## src/rtl/llc_update_way_pkg.sv

```systemverilog
// Shared LLC cache types and constants used by the update-way engine.
// Also defines the three-state FSM encoding for the engine.
package llc_update_way_pkg;

   localparam int LLC_SET_BITS   = 8;
   localparam int LLC_WAYS       = 8;
   localparam int LLC_WAY_BITS   = $clog2(LLC_WAYS);
   localparam int LLC_TAG_BITS   = 12;
   localparam int LLC_STATE_BITS = 2;

   typedef logic [LLC_SET_BITS-1:0]   llc_set_t;
   typedef logic [LLC_WAY_BITS-1:0]   llc_way_t;
   typedef logic [LLC_TAG_BITS-1:0]   llc_tag_t;
   typedef logic [LLC_STATE_BITS-1:0] llc_state_t;

   localparam llc_state_t INVALID = 2'd0;
   localparam llc_state_t VALID   = 2'd1;
   localparam llc_state_t SD      = 2'd2;

   typedef enum logic [1:0] {
      IDLE   = 2'd0,
      UPDATE = 2'd1,
      MEM_WR = 2'd2
   } upd_fsm_t;

endpackage

```

## src/rtl/llc_update_way.sv

```systemverilog
// Drains the LLC update FIFO: writes tag/state buffers, advances the eviction
// way on evictions, then writes the tag/state SRAM through a ready/valid channel.
module llc_update_way
   import llc_update_way_pkg::*;
(
   input  logic       clk,
   input  logic       rst,
   input  logic       fifo_empty_update,
   output logic       fifo_pop_update,
   input  llc_set_t   upd_set,
   input  llc_way_t   upd_way,
   input  logic       upd_evict,
   input  llc_tag_t   upd_tag,
   input  llc_state_t upd_state,
   output logic       wr_en_bufs,
   output llc_way_t   wr_way,
   output llc_tag_t   wr_tag,
   output llc_state_t wr_state,
   output logic       wr_en_evict_way,
   output llc_way_t   evict_way_wr,
   output logic       mem_wr_valid,
   input  logic       mem_wr_ready,
   output llc_set_t   mem_wr_set,
   output llc_way_t   mem_wr_way,
   output llc_tag_t   mem_wr_tag,
   output llc_state_t mem_wr_state,
   output logic       update_done,
   output logic       busy
);

   upd_fsm_t   r_state;
   upd_fsm_t   w_next_state;
   llc_set_t   r_set;
   llc_way_t   r_way;
   logic       r_evict;
   llc_tag_t   r_tag;
   llc_state_t r_upd_state;
   logic       w_pop;
   llc_way_t   w_evict_way;

   // The FSM rests in IDLE during reset, so the pop is also gated by rst to keep it low then.
   assign w_pop = (r_state == IDLE) && !fifo_empty_update && rst;

   assign w_evict_way = (r_way == LLC_WAY_BITS'(LLC_WAYS - 1)) ? '0 : (r_way + LLC_WAY_BITS'(1));

   // FSM state register
   always_ff @(posedge clk or negedge rst) begin
      if (!rst) begin
         r_state <= IDLE;
      end else begin
         r_state <= w_next_state;
      end
   end

   // Next-state decode
   always_comb begin
      w_next_state = r_state;
      case (r_state)
         IDLE: begin
            if (w_pop) w_next_state = UPDATE;
            else       w_next_state = IDLE;
         end
         UPDATE: w_next_state = MEM_WR;
         MEM_WR: begin
            if (mem_wr_ready) w_next_state = IDLE;
            else              w_next_state = MEM_WR;
         end
         default: w_next_state = IDLE;
      endcase
   end

   // Capture the FIFO head on pop; held for the whole update
   always_ff @(posedge clk or negedge rst) begin
      if (!rst) begin
         r_set       <= '0;
         r_way       <= '0;
         r_evict     <= 1'b0;
         r_tag       <= '0;
         r_upd_state <= INVALID;
      end else if (w_pop) begin
         r_set       <= upd_set;
         r_way       <= upd_way;
         r_evict     <= upd_evict;
         r_tag       <= upd_tag;
         r_upd_state <= upd_state;
      end else begin
         r_set       <= r_set;
         r_way       <= r_way;
         r_evict     <= r_evict;
         r_tag       <= r_tag;
         r_upd_state <= r_upd_state;
      end
   end

   // Output decode from state; fields are zero outside their strobe phase
   always_comb begin
      fifo_pop_update = w_pop;
      wr_en_bufs      = 1'b0;
      wr_way          = '0;
      wr_tag          = '0;
      wr_state        = INVALID;
      wr_en_evict_way = 1'b0;
      evict_way_wr    = '0;
      mem_wr_valid    = 1'b0;
      mem_wr_set      = '0;
      mem_wr_way      = '0;
      mem_wr_tag      = '0;
      mem_wr_state    = INVALID;
      update_done     = 1'b0;
      busy            = 1'b0;
      case (r_state)
         IDLE: begin
            busy = 1'b0;
         end
         UPDATE: begin
            busy       = 1'b1;
            wr_en_bufs = 1'b1;
            wr_way     = r_way;
            wr_tag     = r_tag;
            wr_state   = r_upd_state;
            if (r_evict) begin
               wr_en_evict_way = 1'b1;
               evict_way_wr    = w_evict_way;
            end else begin
               wr_en_evict_way = 1'b0;
               evict_way_wr    = '0;
            end
         end
         MEM_WR: begin
            busy         = 1'b1;
            mem_wr_valid = 1'b1;
            mem_wr_set   = r_set;
            mem_wr_way   = r_way;
            mem_wr_tag   = r_tag;
            mem_wr_state = r_upd_state;
            update_done  = mem_wr_ready;
         end
         default: begin
            busy = 1'b0;
         end
      endcase
   end

endmodule

```

## config.mk

```make
export PLATFORM = ihp-sg13g2
export DESIGN_NAME = llc_update_way
export DESIGN_NICKNAME = d
export VERILOG_FILES = /design/src/rtl/llc_update_way_pkg.sv /design/src/rtl/llc_update_way.sv
export SDC_FILE = /design/constraint.sdc
export NUM_CORES = 1
export LEC_CHECK = 0
export BUFFER_PORTS_ARGS = -buffer_cell sg13g2_buf_2
export CAP_MARGIN = 20
export CORE_ASPECT_RATIO = 1.2
export CORE_MARGIN = 17
export CORE_UTILIZATION = 40
export CTS_BUF_LIST = sg13g2_buf_8 sg13g2_buf_16
export CTS_CLUSTER_DIAMETER = 50
export CTS_CLUSTER_SIZE = 7
export DETAILED_ROUTE_END_ITERATION = 10
export PLACE_DENSITY_LB_ADDON = 0.3
export SYNTH_ARGS = -nofsm -noshare
export SYNTH_HDL_FRONTEND = slang
export SYNTH_SLANG_ARGS = --single-unit
```

## constraint.sdc

```tcl
create_clock -name clk -period 2.1 [get_ports clk]
set_clock_uncertainty 0.2 [all_clocks]
set_input_delay 0.63 -clock clk [delete_from_list [all_inputs] [get_ports clk]]
set_output_delay 0.63 -clock clk [all_outputs]
set_load 0.03 [all_outputs]
```

Yosys cells after proc, flatten, opt, wreduce, memory -nomap -nowiden

Index checks and enable logic that the tools add are counted.

$lt $le $gt $ge: 0
Reduce and logical (&&, ||, !) cells: 5
Div/mod/pow operators: 0
Shift operators: 0
Muxes and demuxes: 19
$add $sub $neg: 1
Bitwise gates (word level): 0
Multiply operators: 0
Equal/unequal tests: 3

Operators with widths:

| cell                                                                  | count |
|---|---|
| 12-bit two-way mux                                                    | 2 |
| 3-bit two-way mux                                                     | 5 |
| 8-bit two-way mux                                                     | 1 |
| 1-bit two-way mux                                                     | 7 |
| 2-bit two-way mux                                                     | 3 |
| 2-bit case mux with 3 select lines                                    | 1 |
| 3-bit by 1-bit adder with 3-bit output, second input constant         | 1 |
| 3-bit equality test, second input constant                            | 1 |
| 2-bit by 1-bit equality test with 1-bit output, second input constant | 1 |
| 2-bit equality test, second input constant                            | 1 |
| 1-bit logical AND                                                     | 2 |
| 2-bit logical NOT                                                     | 1 |
| 2-bit OR reduction                                                    | 1 |
| 1-bit logical NOT                                                     | 1 |

Register bits: 28
Bits of input ports: 30
Memories kept: 0
ROM bits: 0
Word-level logic and storage cells: 34
Bits in latches: 0
Memory bits (writable): 0
Output and inout bits: 51

Longest topological paths before layout

Gate-level depths: netlist (run 1).

Depth after elaboration: 5
Mapped depth: 5
Mapped depth without buffers: 3

Worst setup path before layout (run 1)

OpenSTA, ideal clock, no wires.

Kind: input port to output port
Start point: in rst
End point: out fifo_pop_update
Arrival time: 1.005 ns
Buffers on the path: 2
Stages on the path: 4
Data required time: 1.270 ns
Setup slack: 0.265 ns
Cells stage by stage: inv_2 nor4_2 buf_8 buf_16

Cells in the longest elaborated chain, start to end: 1

RTL lines:

| what              | RTL line             | text |
|---|---|---|
| start, declared   | llc_update_way.sv:7  | `input logic rst,` |
| 1-bit logical AND | llc_update_way.sv:42 | `assign w_pop = (r_state == IDLE) && !fifo_empty_update && rst;` |
| end, declared     | llc_update_way.sv:9  | `output logic fifo_pop_update,` |

Every way passes these cells.

Final worst setup path (run 1)

Start point: reg r_state[1]
End point: out mem_wr_state[1]

Cells in the longest elaborated chain, start to end: 2

RTL lines:

| what                   | RTL line              | text |
|---|---|---|
| start, declared        | llc_update_way.sv:31  | `upd_fsm_t r_state;` |
| start signal, assigned | llc_update_way.sv:51  | `r_state <= w_next_state;` |
| 2-bit equality test    | llc_update_way.sv:111 | `case (r_state)` |
| 2-bit two-way mux      | llc_update_way.sv:111 |  |
| end, declared          | llc_update_way.sv:26  | `output llc_state_t mem_wr_state,` |

Every way passes these cells.

==> results of run 1 <==
worst max-delay path by stage:
stage	start	end	slack, ns	cells past startpoint
floorplan	rst	fifo_pop_update	0.27	4
global placement	rst	r_set[5]	0.19	6
detailed placement	rst	r_set[1]	0.12	6
CTS	r_state[1]	mem_wr_tag[4]	0.13	4
global route	r_state[1]	mem_wr_tag[4]	0.02	4
finish	r_state[1]	mem_wr_state[1]	0.15	4
stage by stage:
stage	utilization	area, µm²	cells
after floorplan	-	2550	120
after global placement	0.536	3230	207
after detailed placement	0.536	3230	207
after CTS	0.555	3350	212
after global routing	0.555	3350	212
final	0.555	3350	212
flip-flops by register name, indices dropped and copies added, names as in the netlist:
register,cells
r_evict,1
r_set,8
r_upd_state,2
r_state,2
r_way,3
r_tag,12
routing by layer:
metal | vias up | routed length (µm) | GRT usage
Metal5 | - | 0 | 0
Metal4 | 0 | 5 | 0
Metal3 | 2 | 2340 | 0.0923
Metal2 | 463 | 3430 | 0.172
Metal1 | 595 | - | -
power groups by stage:
| stage | Combinational (mW) | Clock [mW] | Sequential (mW) |
|---|---|---|---|
| floorplan | 0.266 | 0 | 0.940 |
| global placement | 0.361 | 0 | 0.958 |
| detailed placement | 0.373 | 0 | 0.959 |
| CTS | 0.374 | 0.301 | 0.956 |
| global route | 0.400 | 0.315 | 0.971 |
| finish | 0.370 | 0.296 | 0.955 |
cell usage in the layout, fill, tap and decap left out:
cell type and count:
a21o_1 1, and2_1 43, buf_1 14, buf_2 81
buf_8 5, dfrbpq_1 28, inv_1 2, inv_2 1
mux2_1 19, mux2_2 7, nand2_1 2, nor2_1 3
nor2b_1 2, nor4_2 1, or2_1 1, xnor2_1 1
xor2_1 1
critical path: stages, from the launching register on:
cell,delay (ns)
dfrbpq_1,0.20
nor2b_1,0.31
buf_1,0.23
and2_1,0.13
buf_2,0.11
synth_stat cells:
cell      number
buf_16         2
buf_2          2
buf_8          1
nor2b_1        2
nand2_1        2
dfrbpq_1      28
inv_1          2
and2_1        43
nor4_2         1
nor2_1         3
mux2_1        19
xnor2_1        1
buf_1          3
xor2_1         1
mux2_2         7
inv_2          1
or2_1          1
a21o_1         1
layout make-up:
type                    count  share of cell area
flip-flops and latches     28               0.410
multi-input cells          81               0.299
repair buffers             95               0.250
clock buffers               5              0.0352
inverters                   3             0.00542
cell families (layout without fill, tap and decap cells):
family,after synthesis,in the layout,synth area share
AOI/OAI and AO/OA,1,1,0.00499
and+or+nand+nor,52,52,0.187
muxes,26,26,0.190
buffers and inverters,11,103,0.0677
xor gates and xnor gates,2,2,0.0114
DFF,28,28,0.539
==> results.md, run 1 <==
- Outcome: complete, no violations
- Final worst path period need: 1.95 ns
- Final setup viols: 0
- Synth unique cells: 18
- Syn Nets: 150
- Cells resized by post-CTS repair: 0
- Final Power: around 1.6 mW
- Post-route setup TNS: 0 ns
- Min-delay src: r_set[0]
- Fill cell count: 333
- Global route overflow: 0
- Worst slew margin: 0.868
- Worst reg2reg path startpoint: r_state[0]
- TritonCTS clock tree: built
- I/O pin total: just over 80
- N_taps: 0
- Crit Path Class: reg -> out
- Maximum vdd ir drop: approximately 0.0029 V
- Post-DRT Antenna Nets: 0
- Post-Syn Instances: 120
- Tot GR Track Use: 0.0637
- Share of cells above drive strength 1: 0.448
- Number of synthesis warnings: 1
- Switch share: 0.227
- P_int: 1.25 mW
- DRC: 0
- Psw: approximately 370 µW
- # port buffers: 80
- Sequential share of the synthesized area: 0.539
- Startpoint Class: flip-flop
- CTS Buf Count: 5
- Crit Path Max Fanout: 8
- Hold Path End: r_set[0]
- Max-fanout violation count: 0
- Row count: 22
- DRT Pass-1 Iters: 4
- Unrepaired setup endpoints after global routing: no
- CTS root buf: buf_8
- Max Root-Sink Buffers: 2
- Final slew viol count: 0
- Routed vias: approximately 1.1k
- Vias per cell: 5.00
- Nets: 244
- DRT iter0 DRCs: roughly 40
- Mean post-synth cell area: roughly 21 µm²
- Synthesized area: 2550 µm²
- Largest net degree at the start of global routing: 9
- Period utilisation layout: 0.928
- WL/cell: around 27 µm
- Clk pwr share: 0.183
- Multi-input logic area: around 1000 µm²
- Die height: approximately 120 µm
- Reg area: roughly 1400 µm²
- Synth top area share: 0.539
- Logic gate share of total power: 0.228
- Syn-to-layout area delta: 31.4%
- DIE WIDTH: roughly 110 µm
- CP endpoint kind: output pin
- Post-CTS Setup Bufs: 0
- Achievable frequency: 0.513 GHz
- Pre-CTS WS: about 0.12 ns
- Number of synthesized register bits: 28
- Worst Hold Depth: 1
- Crit path DAT: 1.12 ns
- Sequential power share: 0.589
- DPL Wire Length: approximately 4800 µm
- Gpl congestion: about 0.56
- DIE AREA: about 13,000 µm²
- Static leakage: a little under 200 nW
- Initial antenna violation count: 0
- Core box area: between 6000 and 7000 µm²
- Global-route wire length before repair: 8870 µm
- Top cells by area, synth: dfrbpq_1 54%, and2_1 15%, mux2_1 14%
- Least-Margin Pin Slew: ~0.33 ns
- Fin. Hold Viols: 0
- H-tree depth: 2
- Reg clk slew, reported paths: roughly 0.030 ns
- R2R Setup Slk: ~0.70 ns
- Max_cap viols: 0
- Hold Path Class: reg -> reg
- Post-synth top area cell: dfrbpq_1
- Final hold slack: approximately 0.12 ns
- Cts hold-fix bufs: 0
- Vias in the first global route: about 1.2k
- Initial Util: 0.422
- Final wirelength: a little under 6000 µm
- Cell depth of the worst flop-to-flop path: 4
- Power Density: approximately 480 nW/µm²
- Number of diodes: 0
- R2r endpoint: r_set[2]
- Worst EP required: ~1.3 ns
- Final worst slack: 0.151 ns
- Total clock sinks: 28
- Clk Latency, worst-skew pair: ~0.14 ns
(Power assumes the default switching activity.)
==> run 2, diff against run 1 <==
--- a/config.mk
+++ b/config.mk
@@ -10,7 +10,6 @@
 export CORE_ASPECT_RATIO = 1.2
 export CORE_MARGIN = 17
 export CORE_UTILIZATION = 40
-export CTS_BUF_LIST = sg13g2_buf_8 sg13g2_buf_16
 export CTS_CLUSTER_DIAMETER = 50
 export CTS_CLUSTER_SIZE = 7
 export DETAILED_ROUTE_END_ITERATION = 10
==> run 2 against run 1 <==
Worst hold slack improved by 0.0045 ns; critical path depth rose by 1; routed wire length fell by 0.31%; register-to-register slack barely moved; power fell by 6.2%; via count rose by 2.6%; final cell count did not move; worst setup slack improved by 0.0091 ns; utilization fell by 0.69 points.
==> results.md, run 2 (synthesis gave the netlist of run 1 again) <==
- Outcome: complete, no violations
- Routed vias: 1,088
- Most frequent CP cell: buf_1
- Final setup viols: 0
- Commonest cells after routing, fill and taps aside: 81 x buf_2, 43 x and2_1, 28 x dfrbpq_1, 19 x mux2_1, 14 x buf_1
- Crit-path leading delay family: buffers and inverters
- Initial antenna violation count: 0
- Final instance area: between 3000 and 4000 µm²
- Die height: 121 µm
- Unrepaired setup endpoints after global routing: no
- CP peak stage delay: 0.22 ns
- # port buffers: 80
- DPL Wire Length: 4790 µm
- Levels on crit path: 5
- Psw: roughly 360 µW
- CTS root buf: buf_4
- Crit path DAT: 1.11 ns
- Achievable frequency: around 0.5 GHz
- Switch share: 0.235
- Metal3 WL post-DR: roughly 2400 µm
- Fill cell count: approximately 340
- DRT iter0 DRCs: 35
- Post-DRT Antenna Nets: 0
- Most flop-heavy register: r_tag
- Post-CTS Setup Bufs: 0
- Final worst path period need: around 1.9 ns
- # placed instances: about 210
- Clk pwr share: 0.131
- Routed Metal2 length: approximately 3300 µm
- Tot GR Track Use: 0.0653
- Hold Path End: r_set[0]
- Vias per cell: 5.13
- Worst path cell trace: nor2b_1 > buf_1 > buf_1 > and2_1 > buf_2
- Top Registers: r_tag: 12 flops, r_set: 8 flops, r_way: 3 flops
- Nets: between 200 and 250
- Gpl congestion: 0.562
- Worst EP required: ~1.3 ns
- Core Util, Final: 0.548
- Static leakage: roughly 190 nW
- Core box area: roughly 6000 µm²
- Most common cell after layout, fill and taps aside: buf_2
- DR WL Metal4: roughly 5 µm
- Hold Path Class: reg -> reg
- Reg clk slew, reported paths: about 0.050 ns
- Post-route setup TNS: 0 ns
- CTS Buf Count: 5
- Global route overflow: 0
- Power Density: 460 nW/µm²
- Cell depth of the worst flop-to-flop path: 4
- Initial Util: 0.422
- Vias in the first global route: approximately 1.2k
- Area after DPL: 3230 µm²
- Total clock sinks: 28
- WL/cell: about 27 µm
- R2r endpoint: r_upd_state[0]
- Worst reg2reg path startpoint: r_state[0]
- DIE WIDTH: ~110 µm
- Startpoint Class: flip-flop
- Min-delay src: r_set[0]
- Row count: 22
- Max-fanout violation count: 0
- Sequential power share: 0.626
- Crit Path Max Fanout: 7
- CP bufs+invs: 3
- Logic gate share of total power: 0.243
- Period utilisation layout: 0.924
- Max FFs per register: 12
- CP endpoint kind: output pin
- Maximum vdd ir drop: ~0.0038 V
- H-tree depth: 2
- Least-Margin Pin Slew: 0.225 ns
- Max Root-Sink Buffers: 2
- Syn-to-layout area delta: 29.8%
- DIE AREA: about 13,000 µm²
- N_taps: 0
- Reg area: around 1400 µm²
- Post-Layout Cell Count: ~210
- Worst Hold Depth: 1
- Max_cap viols: 0
- Crit Path Class: reg -> out
- Final wirelength: approximately 5800 µm
- R2R Setup Slk: between 0.7 and 0.8 ns
- DRT Pass-1 Iters: 4
- Share of cells above drive strength 1: 0.453
- I/O pin total: 81
- Clk Latency, worst-skew pair: 0.20 ns
- Largest net degree at the start of global routing: 9
- P_int: 1.16 mW
- Number of diodes: 0
- Multi-input logic area: 1010 µm²
- DRC: 0
- Global-route wire length before repair: slightly below 9000 µm
- Fin. Hold Viols: 0
- Final slew viol count: 0
- TritonCTS clock tree: built
- Slowest CP cell: dfrbpq_1
- Worst slew margin: 0.910
[run 2: changes by cell type in the layout (fill, tap and decap cells not counted)]
| cell | change |
|---|---|
| buf_4 | +5 |
| buf_8 | -5 |
| nor2b_1 | -1 |
| nor2b_2 | +1 |
[run 2: per-layer routing]
metal   vias to the layer above  part of all wire  global-route usage
Metal1                      593                 -                   -
Metal2                      493              0.58               0.173
Metal3                        2              0.42              0.0966
Metal4                        0           0.00087                   0
Metal5                        -                 0                   0
[run 2: what timing repair did]
action                                  in CTS  in global routing
resized for setup                            0                  1
endpoints found under the setup margin       0                 23
hold buffers                                 0                  0
[run 2: worst max-delay path by stage]
stage                            endpoint       start
after floorplan           fifo_pop_update         rst
after global placement           r_set[5]         rst
after detailed placement         r_set[1]         rst
after CTS                   mem_wr_tag[4]  r_state[1]
after global routing            wr_tag[0]  r_state[0]
final                           wr_tag[3]  r_state[0]
[run 2: per-stage QoR]
step | total power [mW] | hold slack [ns] | setup WS (ns)
2_1_floorplan | 1.21 | 0.0979 | 0.265
3_3_place_gp | 1.32 | 0.109 | 0.186
3_5_place_dp | 1.33 | 0.112 | 0.119
4_1_cts | 1.53 | 0.126 | 0.0593
5_1_grt | 1.59 | 0.140 | 0.0255
6_report | 1.52 | 0.126 | 0.160
[run 2: power by group through the flow]
stage / Sequential, mW / Clock, mW / Combinational [mW]
floorplan: 0.940 / 0 / 0.266
global placement: 0.958 / 0 / 0.361
detailed placement: 0.959 / 0 / 0.373
CTS: 0.952 / 0.202 / 0.374
global route: 0.966 / 0.224 / 0.399
finish: 0.951 / 0.199 / 0.370
[run 2: final cells by class]
cell class | count | area share
flip-flops and latches | 28 | 0.415
multi-input cells | 81 | 0.304
repair buffers | 95 | 0.253
clock buffers | 5 | 0.0220
inverters | 3 | 0.00549
==> run 3, diff against run 2 <==
--- a/config.mk
+++ b/config.mk
@@ -9,10 +9,11 @@
 export CAP_MARGIN = 20
 export CORE_ASPECT_RATIO = 1.2
 export CORE_MARGIN = 17
-export CORE_UTILIZATION = 40
+export CORE_UTILIZATION = 50
 export CTS_CLUSTER_DIAMETER = 50
 export CTS_CLUSTER_SIZE = 7
 export DETAILED_ROUTE_END_ITERATION = 10
+export HOLD_SLACK_MARGIN = 0.15
 export PLACE_DENSITY_LB_ADDON = 0.3
 export SYNTH_ARGS = -nofsm -noshare
 export SYNTH_HDL_FRONTEND = slang
==> run 3 against run 2 <==
Combinational power is 27% higher; routed wire length is 5.0% higher; global-route usage is 1.1 points higher; register-to-register slack worse by 0.06 ns; sequential share of layout area is 3.1 points lower; die area is 14% lower.
==> results.md, run 3 (synthesis gave the netlist of run 1 again) <==
- DRT iter0 DRCs: 29
- Global-route wire length before repair: approximately 8900 µm
- Crit Path Class: reg -> out
- DIE WIDTH: slightly below 100 µm
- Startpoint Class: flip-flop
- Outcome: complete, no violations
- Clk Latency, worst-skew pair: ~0.19 ns
- Post-DRT Antenna Nets: 0
- Max Root-Sink Buffers: 2
- Die height: ~110 µm
- DRC: 0
- N_taps: 0
- Reg clk slew, reported paths: about 0.05 ns
- CP endpoint kind: output pin
- Commonest cells after routing, fill and taps aside: 84 x buf_2, 43 x and2_1, 28 x dfrbpq_1, 19 x mux2_1, 15 x dlygate4sd3_1
- CTS Buf Count: 5
- Tot GR Track Use: 0.0766
- Initial Util: 0.520
- DRT Pass-1 Iters: 4
- Max FFs per register: 12
- Static leakage: between 100 and 150 nW
- Post-route setup TNS: 0 ns
- Unrepaired setup endpoints after global routing: no
- Vias per cell: between 5 and 6
- I/O pin total: 81
- H-tree depth: 2
- Maximum vdd ir drop: around 0.0034 V
- Routed Metal2 length: 3570 µm
- Slowest CP cell: dfrbpq_1
- Row count: 20
- Final worst path period need: a little under 2 ns
- Achievable frequency: 0.511 GHz
- DIE AREA: 11,100 µm²
- Worst EP required: roughly 1.3 ns
- Hold Path Class: reg -> reg
- Top Registers: r_tag: 12 flops, r_set: 8 flops, r_way: 3 flops
- Vias in the first global route: roughly 1.3k
- Final slew viol count: 0
- Worst slew margin: 0.910
- Gpl congestion: about 0.55
- Max_cap viols: 0
- Total clock sinks: 28
- Period utilisation layout: 0.932
- DPL Wire Length: 4860 µm
- Final Power: around 1.6 mW
- Core box area: ~4900 µm²
- Final setup viols: 0
- Routed vias: around 1.2k
- CTS root buf: buf_4
- Metal3 WL post-DR: 2380 µm
- Syn-to-layout area delta: 40.3%
- Crit Path Max Fanout: 6
- Nets: around 260
- Max-fanout violation count: 0
- DR WL Metal4: 86 µm
- CP bufs+invs: 3
- Initial antenna violation count: 0
- Share of cells above drive strength 1: 0.437
- Final wirelength: around 6000 µm
- Crit-path leading delay family: buffers and inverters
- Fill cell count: ~220
- Most flop-heavy register: r_tag
- Number of diodes: 0
- # port buffers: 80
- Most common cell after layout, fill and taps aside: buf_2
- Largest net degree at the start of global routing: 9
- Least-Margin Pin Slew: around 0.23 ns
- Fin. Hold Viols: 0
- Power Density: 452 nW/µm²
- Global route overflow: 0
- TritonCTS clock tree: built
- WL/cell: between 20 and 30 µm
- Worst path cell trace: nor2b_2 > buf_1 > buf_1 > and2_1 > buf_2
- Most frequent CP cell: buf_1
- CP peak stage delay: around 0.23 ns
- Crit path DAT: between 1 and 1.5 ns
run 3: metrics by stage:
step                instances  instance area, µm²   util  worst slack, ns  hold WS (ns)
finish                    229                3570  0.729            0.144         0.147
global route              229                3570  0.729           0.0438         0.160
CTS                       229                3570  0.728           0.0187         0.151
detailed placement        209                3250  0.663            0.154         0.111
global placement          209                3250  0.663            0.190         0.109
floorplan                 120                2550      -            0.265        0.0979
run 3: worst paths after layout:
kind	from	end	slack [ns]	depth (start not counted)
setup / recovery	r_state[1]	mem_wr_way[0]	0.14	5
hold / removal	r_upd_state[1]	r_upd_state[1]	0.15	1
setup reg to reg	r_state[0]	r_set[2]	0.65	5
hold reg to reg	r_upd_state[1]	r_upd_state[1]	0.15	1
max in group asynchronous	rst	r_tag[0]	0.53	4
min in group asynchronous	rst	r_way[2]	0.41	1
run 3: layout make-up:
type | instances | area (µm²) | share of cell area
Clock buffer | 5 | 72.6 | 0.0203
Inverter | 3 | 18.1 | 0.00508
Multi-Input combinational cell | 81 | 1010 | 0.282
Sequential cell | 28 | 1370 | 0.384
Timing Repair Buffer | 112 | 1100 | 0.308
run 3: per-layer routing:
metal,global-route usage,part of all wire,up-vias
Metal4,0,0.014,0
Metal2,0.212,0.59,510
Metal3,0.106,0.39,15
Metal1,-,-,628
Metal5,0,0,-
run 3: timing repair:
action                     4_1_cts  5_1_grt
hold endpoints to repair        15        0
gates resized for setup          0        2
setup buffers                    0        0
hold buffers                    15        0
setup endpoints to repair        0       22
run 3: power breakdown:
part           total [mW]  internal, mW  switching, mW
Clock               0.192        0.0880          0.104
Sequential          0.954         0.891         0.0626
Combinational       0.469         0.266          0.203
Total                1.61          1.25          0.369
